==> src/rtl/mips_multicycle_ctrl.sv <==
// Multicycle MIPS32 main-control FSM: one ALU, one memory port, mem_ready stalls.
// Build option: CTRL_ILLEGAL_TRAP_EN makes an illegal opcode halt in TRAP.
module mips_multicycle_ctrl #(
  parameter int ALUOP_W       = 2,
  parameter int STATE_W       = 4,
  parameter int USE_MEM_READY = 1
) (
  input  logic               clk,
  input  logic               rst_n,
  input  logic [5:0]         Opcode,
  input  logic               Zero,
  input  logic               mem_ready,
  output logic               IorD,
  output logic               MemRead,
  output logic               MemWrite,
  output logic               IRWrite,
  output logic               RegDst,
  output logic               MemToReg,
  output logic               RegWrite,
  output logic               ALUSrcA,
  output logic [1:0]         ALUSrcB,
  output logic [ALUOP_W-1:0] ALUOp,
  output logic [1:0]         PCSrc,
  output logic               PCEn,
  output logic               illegal,
  output logic [STATE_W-1:0] dbg_state
);

  localparam logic [5:0] OP_R    = 6'b000000;
  localparam logic [5:0] OP_J    = 6'b000010;
  localparam logic [5:0] OP_BEQ  = 6'b000100;
  localparam logic [5:0] OP_BNE  = 6'b000101;
  localparam logic [5:0] OP_ADDI = 6'b001000;
  localparam logic [5:0] OP_SLTI = 6'b001010;
  localparam logic [5:0] OP_LW   = 6'b100011;
  localparam logic [5:0] OP_SW   = 6'b101011;

  typedef enum logic [STATE_W-1:0] {
    S_IDLE    = STATE_W'(0),
    S_FETCH   = STATE_W'(1),
    S_DECODE  = STATE_W'(2),
    S_MEMADR  = STATE_W'(3),
    S_MEMRD   = STATE_W'(4),
    S_MEMWB   = STATE_W'(5),
    S_MEMWR   = STATE_W'(6),
    S_REXEC   = STATE_W'(7),
    S_RWB     = STATE_W'(8),
    S_BRANCH  = STATE_W'(9),
    S_IEXEC   = STATE_W'(10),
    S_IWB     = STATE_W'(11),
    S_JUMP    = STATE_W'(12),
    S_ILLEGAL = STATE_W'(13),
    S_TRAP    = STATE_W'(14)
  } state_t;

  state_t     r_state;
  state_t     w_next;
  logic       r_illegal;
  logic       w_rdy;
  logic [1:0] w_aluop;

  assign w_rdy     = (USE_MEM_READY != 0) ? mem_ready : 1'b1;
  assign ALUOp     = ALUOP_W'(w_aluop);
  assign illegal   = r_illegal;
  assign dbg_state = r_state;

  // State register; async reset aborts any access in flight.
  always_ff @(posedge clk or negedge rst_n) begin
    if (!rst_n) r_state <= S_IDLE;
    else        r_state <= w_next;
  end

  // Sticky illegal flag, raised as the FSM enters ILLEGAL.
  always_ff @(posedge clk or negedge rst_n) begin
    if (!rst_n)                    r_illegal <= 1'b0;
    else if (w_next == S_ILLEGAL)  r_illegal <= 1'b1;
  end

  // Next-state and Moore outputs (FETCH/BRANCH enables qualified).
  always_comb begin
    w_next   = S_IDLE;
    IorD     = 1'b0;
    MemRead  = 1'b0;
    MemWrite = 1'b0;
    IRWrite  = 1'b0;
    RegDst   = 1'b0;
    MemToReg = 1'b0;
    RegWrite = 1'b0;
    ALUSrcA  = 1'b0;
    ALUSrcB  = 2'b00;
    w_aluop  = 2'b00;
    PCSrc    = 2'b00;
    PCEn     = 1'b0;
    case (r_state)
      S_IDLE: w_next = S_FETCH;
      S_FETCH: begin
        MemRead = 1'b1;
        ALUSrcB = 2'b01;
        IRWrite = w_rdy;
        PCEn    = w_rdy;
        w_next  = w_rdy ? S_DECODE : S_FETCH;
      end
      S_DECODE: begin
        ALUSrcB = 2'b11;
        case (Opcode)
          OP_LW, OP_SW:     w_next = S_MEMADR;
          OP_R:             w_next = S_REXEC;
          OP_BEQ, OP_BNE:   w_next = S_BRANCH;
          OP_ADDI, OP_SLTI: w_next = S_IEXEC;
          OP_J:             w_next = S_JUMP;
          default:          w_next = S_ILLEGAL;
        endcase
      end
      S_MEMADR: begin
        ALUSrcA = 1'b1;
        ALUSrcB = 2'b10;
        w_next  = (Opcode == OP_SW) ? S_MEMWR : S_MEMRD;
      end
      S_MEMRD: begin
        MemRead = 1'b1;
        IorD    = 1'b1;
        w_next  = w_rdy ? S_MEMWB : S_MEMRD;
      end
      S_MEMWB: begin
        MemToReg = 1'b1;
        RegWrite = 1'b1;
        w_next   = S_FETCH;
      end
      S_MEMWR: begin
        MemWrite = 1'b1;
        IorD     = 1'b1;
        w_next   = w_rdy ? S_FETCH : S_MEMWR;
      end
      S_REXEC: begin
        ALUSrcA = 1'b1;
        w_aluop = 2'b10;
        w_next  = S_RWB;
      end
      S_RWB: begin
        RegDst   = 1'b1;
        RegWrite = 1'b1;
        w_next   = S_FETCH;
      end
      S_BRANCH: begin
        ALUSrcA = 1'b1;
        w_aluop = 2'b01;
        PCSrc   = 2'b01;
        PCEn    = (Opcode == OP_BEQ) ? Zero : ~Zero;
        w_next  = S_FETCH;
      end
      S_IEXEC: begin
        ALUSrcA = 1'b1;
        ALUSrcB = 2'b10;
        w_aluop = (Opcode == OP_SLTI) ? 2'b11 : 2'b00;
        w_next  = S_IWB;
      end
      S_IWB: begin
        RegWrite = 1'b1;
        w_next   = S_FETCH;
      end
      S_JUMP: begin
        PCSrc  = 2'b10;
        PCEn   = 1'b1;
        w_next = S_FETCH;
      end
`ifdef CTRL_ILLEGAL_TRAP_EN
      S_ILLEGAL: w_next = S_TRAP;
      S_TRAP:    w_next = S_TRAP;
`else
      S_ILLEGAL: w_next = S_FETCH;
`endif
      default: w_next = S_IDLE;
    endcase
  end

endmodule

==> config.mk <==
export PLATFORM = ihp-sg13g2
export DESIGN_NAME = mips_multicycle_ctrl
export DESIGN_NICKNAME = d
export VERILOG_FILES = /design/src/rtl/mips_multicycle_ctrl.sv
export SDC_FILE = /design/constraint.sdc
export NUM_CORES = 1
export LEC_CHECK = 0
export ABC_AREA = 1
export BUFFER_PORTS_ARGS = -buffer_cell sg13g2_buf_2
export CORE_AREA = 20 20 83 86
export CTS_CLUSTER_SIZE = 8
export DETAILED_ROUTE_END_ITERATION = 7
export DIE_AREA = 0 0 103 106
export PLACE_DENSITY_LB_ADDON = 0.2
export REMOVE_ABC_BUFFERS = 1
export SYNTH_ARGS = -nofsm -noshare
export SYNTH_HDL_FRONTEND = slang
export SYNTH_SLANG_ARGS = --single-unit
==> constraint.sdc <==
create_clock -name clk -period 1.3 [get_ports clk]
set_clock_uncertainty 0.05 [all_clocks]
set_input_delay 0.13 -clock clk [delete_from_list [all_inputs] [get_ports clk]]
set_output_delay 0.13 -clock clk [all_outputs]
set_load 0.05 [all_outputs]
# Word-level counts from Yosys, hierarchy flattened
# Cells that the tools add are included.
dict set report classes {
  mux 20
  reduce_logical 11
  bitwise_logic 1
  n_eq_ne 21
}
# op n
set ops {}
lappend ops {{4-bit one-hot mux with 8 select lines} 1}
lappend ops {{4-bit == test, second input constant} 7}
lappend ops {{4-bit one-hot mux with 5 select lines} 1}
lappend ops {{4-bit by 3-bit == test with 1-bit output, second input constant} 4}
lappend ops {{6-bit by 3-bit == test with 1-bit output, second input constant} 2}
lappend ops {{6-bit by 4-bit == test with 1-bit output, second input constant} 2}
lappend ops {{6-bit == test, second input constant} 2}
lappend ops {{2-bit one-hot mux with 3 select lines} 2}
lappend ops {{2-bit OR reduction} 6}
lappend ops {{1-bit 2-to-1 mux} 10}
lappend ops {{4-bit by 2-bit == test with 1-bit output, second input constant} 2}
lappend ops {{7-bit OR reduction} 1}
lappend ops {{6-bit by 2-bit == test with 1-bit output, second input constant} 1}
lappend ops {{6-bit zero test} 1}
lappend ops {{2-bit 2-to-1 mux} 3}
lappend ops {{4-bit by 1-bit == test with 1-bit output, second input constant} 1}
lappend ops {{4-bit zero test} 1}
lappend ops {{2-bit one-hot mux with 2 select lines} 1}
lappend ops {{4-bit OR reduction} 1}
lappend ops {{3-bit 2-to-1 mux} 1}
lappend ops {{1-bit one-hot mux with 3 select lines} 1}
lappend ops {{3-bit OR reduction} 1}
lappend ops {{1-bit NOT} 1}
dict set report totals {
  output_inout_bits 20
  wordCells 55
  input_bits 10
  reg_bits 5
}

# Logic depth before layout (Yosys ltp)
dict set report logic_depth {
  ltp_word 5
  depth_mapped 10
  ltp_nobuf 10
}

# Worst setup path after synthesis
# OpenSTA, ideal clock, no wires.
dict set report synth_timing {
  kind {reg2out}
  start {reg r_state[3] (netlist: dbg_state[3])}
  end {out PCEn}
  path_buffers 0
  arrival_ps 1522
  path_slack_ps -402
  path_stages_with_launch 7
  required_ps 1120
  cell_sequence {dfrbpq_1 -> inv_1 -> nor2_1 -> inv_1 -> nor2_1 -> inv_1 -> o21ai_1}
}
dict set report synth_between {
  elab_chain_len 2
  word_cells_on_any_way 4
  classes_between {3 x eq/ne; 1 x mux}
}
# element line
set synth_lines {}
lappend synth_lines {{from (decl)} 56} ;# state_t r_state;
lappend synth_lines {{from (signal assigned)} 70} ;# else r_state <= w_next;
lappend synth_lines {{4-bit == test or 4-bit by 1-bit == test with 1-bit output (tied branches)} 94} ;# case (r_state)
lappend synth_lines {{1-bit one-hot mux with 3 select lines *} 94}
lappend synth_lines {{to (decl)} 24} ;# output logic PCEn,
# Mark *: on every way between the ends. The rest lies on a longest branch, timed or not.

# Worst setup path after layout
dict set report layout_timing {
  start {reg r_state[0] (netlist: dbg_state[0])}
  end {out PCEn}
}
# Same word-level chain as after synthesis.

==> flow_summary.json <==
{
  "run_status": "finished, final reports clean",
  "reg2reg_depth": 9,
  "die_height_um": 106,
  "sw_frac_of_total_pct": 56.5,
  "ant_nets": 0,
  "insertion_delay_ns": 0.14,
  "comb_power_share_pct": 68.8,
  "power_frac_clock_pct": 6.4,
  "top_level_ports": 30,
  "syn2layout_area_growth_pct": 31.9,
  "max_freq_mhz": 842,
  "worstReg2RegStart": "dbg_state[2]",
  "syn_area_um2": 973,
  "maxSlewHeadroom_pct": 92.9,
  "layout_commonest_cell": "buf_2",
  "overall_global_routing_usage_pct": 3.38,
  "power.density_cell_area_nw_per_um2": 1060,
  "report.final.setup_viol": 0,
  "layout_common_cells": "buf_2, nand2_1, inv_1, nor2_1, nand3_1",
  "power_switching_mw": 0.771,
  "iteration_count_of_the_initial_detailed_routing_pass": 4,
  "seq_power_share_pct": 24.8,
  "cts_root_buf": "buf_2",
  "initial_antenna_violation_count": 0,
  "cts_htree_levels": 1,
  "worst-path-max-fanout": 5,
  "wl_um": 2580,
  "clock-sinks": 5,
  "final.min_clock_period_ns": 1.19,
  "internal_power_mw": 0.594,
  "die_width_um": 103,
  "post_syn_area_per_cell_um2": 10.0,
  "dr_total_vias": 625,
  "drt_drc_violations_left": 0,
  "totalPowerFinal_mw": 1.36,
  "fraction_of_final_layout_cells_sized_beyond_drive_strength_1_pct": 36.9,
  "endpoint_kind": "output pin",
  "number_of_warnings_issued_by_yosys": 1,
  "postLayoutSetupSlackWorst_ns": 0.112,
  "worst_setup_path_startpoint": "dbg_state[0]",
  "setup.reg_to_reg.worst_slack_ns": 0.26,
  "stdcell_area_um2": 1280,
  "final-hold-violation-count": 0,
  "timing.critical_path.cells": "inv_2, nor2_2, inv_1, nor2_1, inv_1, o21ai_1, buf_4",
  "maxCapViolCount": 0,
  "drv_slew": 0,
  "initial_core_util_pct": 25.8,
  "nFillCells": 268,
  "crit-reg2reg-capture": "illegal",
  "setup_tns_ns": 0,
  "floorplan.core_area_um2": 3770,
  "grt_overflow": 0,
  "peak_per_stage_delay_on_the_critical_path_ns": 0.22,
  "antenna_cells_inserted": 0,
  "detailed_place_hpwl_um": 2330,
  "finalWeightedCongestion": 0.508,
  "input_output_buffers": 29,
  "p_leak_nw": 159,
  "detailed_place.area_um2": 1240,
  "peakVddDrop_mv": 4.95,
  "critPathArrivalTime_ns": 1.01,
  "synth_cells": 97,
  "rsz0062_at_grt": "no",
  "hold_buffers": 0,
  "synthDistinctLibCells": 14,
  "critPathKind": "reg -> out",
  "via_count_of_the_first_global_routing_pass": 685,
  "cts.path.max_buffers": 2,
  "slowest_stage": "dfrbpq_2",
  "cts_tree": "built",
  "numCtsBuffers": 3,
  "period_share_pct": 91.4,
  "critical_path.startpoint_type": "flip-flop",
  "n_tap_cell": 0,
  "fp-row-count": 16,
  "die_area_um2": 10900,
  "required_ns": 1.12,
  "pins_over_their_fanout_limit": 0,
  "min-delay-path-class": "in -> async",
  "grt_max_degree": 7,
  "finish.net_count": 141,
  "placement.setup.worst_slack_ns": 0.164,
  "path_common_cell": "inv_1",
  "first_iter_violations": 41,
  "clk_pin_slew_ns": 0.04,
  "vias_per_cell": 4.81,
  "drt-wirelength-per-cell_um": 19.9,
  "worst_slew_pin_slew_ns": 0.177,
  "synth-seq-cells": 5,
  "grt_pass1_wl_um": 4040,
  "synth.yosys.seq_area_share_pct": 25.2
}
[routing by layer]
metal / track usage, % / share of wire (%) / wire (µm)
Metal2: 9.29 / 58 / 1500
Metal3: 4.90 / 42 / 1090
Metal4: 0 / 0 / 0
Metal5: 0 / 0 / 0
[critical path: cells and delay by family, from the launching register on]
family | cells | cell delay [ns]
compound gates | 1 | 0.11
buf+inv | 4 | 0.36
flops | 1 | 0.22
simple gates | 2 | 0.18
[what timing repair did]
| item | 4_1_cts | 5_1_grt |
|---|---|---|
| setup buffers | 0 | 0 |
| resized for setup | 0 | 5 |
| endpoints found under the setup margin | 0 | 4 |
| endpoints found under the hold margin | 0 | 0 |
[metrics by stage]
stage	hold WS, ns	utilization [%]	std cells
4_1_cts	0.151	33.6	130
3_5_place_dp	0.230	32.7	126
6_report	0.149	34.0	130
5_1_grt	0.147	34.0	130
2_1_floorplan	0.177	-	97
3_3_place_gp	0.225	32.7	126
[cell type report]
| type | instances | area, µm² | share of cell area (%) |
|---|---|---|---|
| multi-input combinational | 73 | 622 | 48.5 |
| clock buffer | 3 | 27.2 | 2.12 |
| sequential | 5 | 250 | 19.5 |
| inverter | 19 | 109 | 8.49 |
| timing repair buffer | 29 | 269 | 20.9 |
| clock inverter | 1 | 5.44 | 0.424 |
[power by group through the flow]
stage	sequential, mW	combinational (mW)	clock, mW
final	0.338	0.939	0.0879
after floorplan	0.407	0.602	0
after global routing	0.344	1.02	0.0970
after global placement	0.330	0.950	0
after detailed placement	0.331	0.948	0
after CTS	0.329	0.950	0.0888
[sequential cells by signal, indices dropped and copies added, names as in the netlist]
name,count
dbg_state,4
illegal,1
[cell usage after synthesis]
cell type  instances  share of area, %
nor2_1            16                12
nor2_2             6               6.7
nand3b_1           1               1.3
nand2_1           22                16
nand3_1           15                14
inv_1             16               9.0
nor2b_1            4               3.7
nand2b_1           2               1.9
nand2_2            3               3.4
dfrbpq_1           5                25
o21ai_1            1              0.93
nor3_1             2               1.9
xor2_1             1               1.5
inv_2              3               2.2
[kinds of logic (layout without fill, tap and decap cells)]
logic type	Yosys count	count (layout)	synth area share (%)
flip-flops	5	5	25.2
buffers and inverters	19	52	11.2
XOR/XNOR	1	1	1.49
AO/OA/AOI/OAI	1	1	0.933
AND/OR/NAND/NOR	71	71	61.2
[worst max-delay path by stage]
stage	end	cells past startpoint	slack, ns
6_report	PCEn	7	0.11
5_1_grt	ALUOp[0]	7	0.02
4_1_cts	PCEn	7	0.0003
3_5_place_dp	PCEn	7	0.16
3_3_place_gp	PCEn	7	0.18
2_1_floorplan	PCEn	6	-0.40
Power figures use the tool's default switching activity.
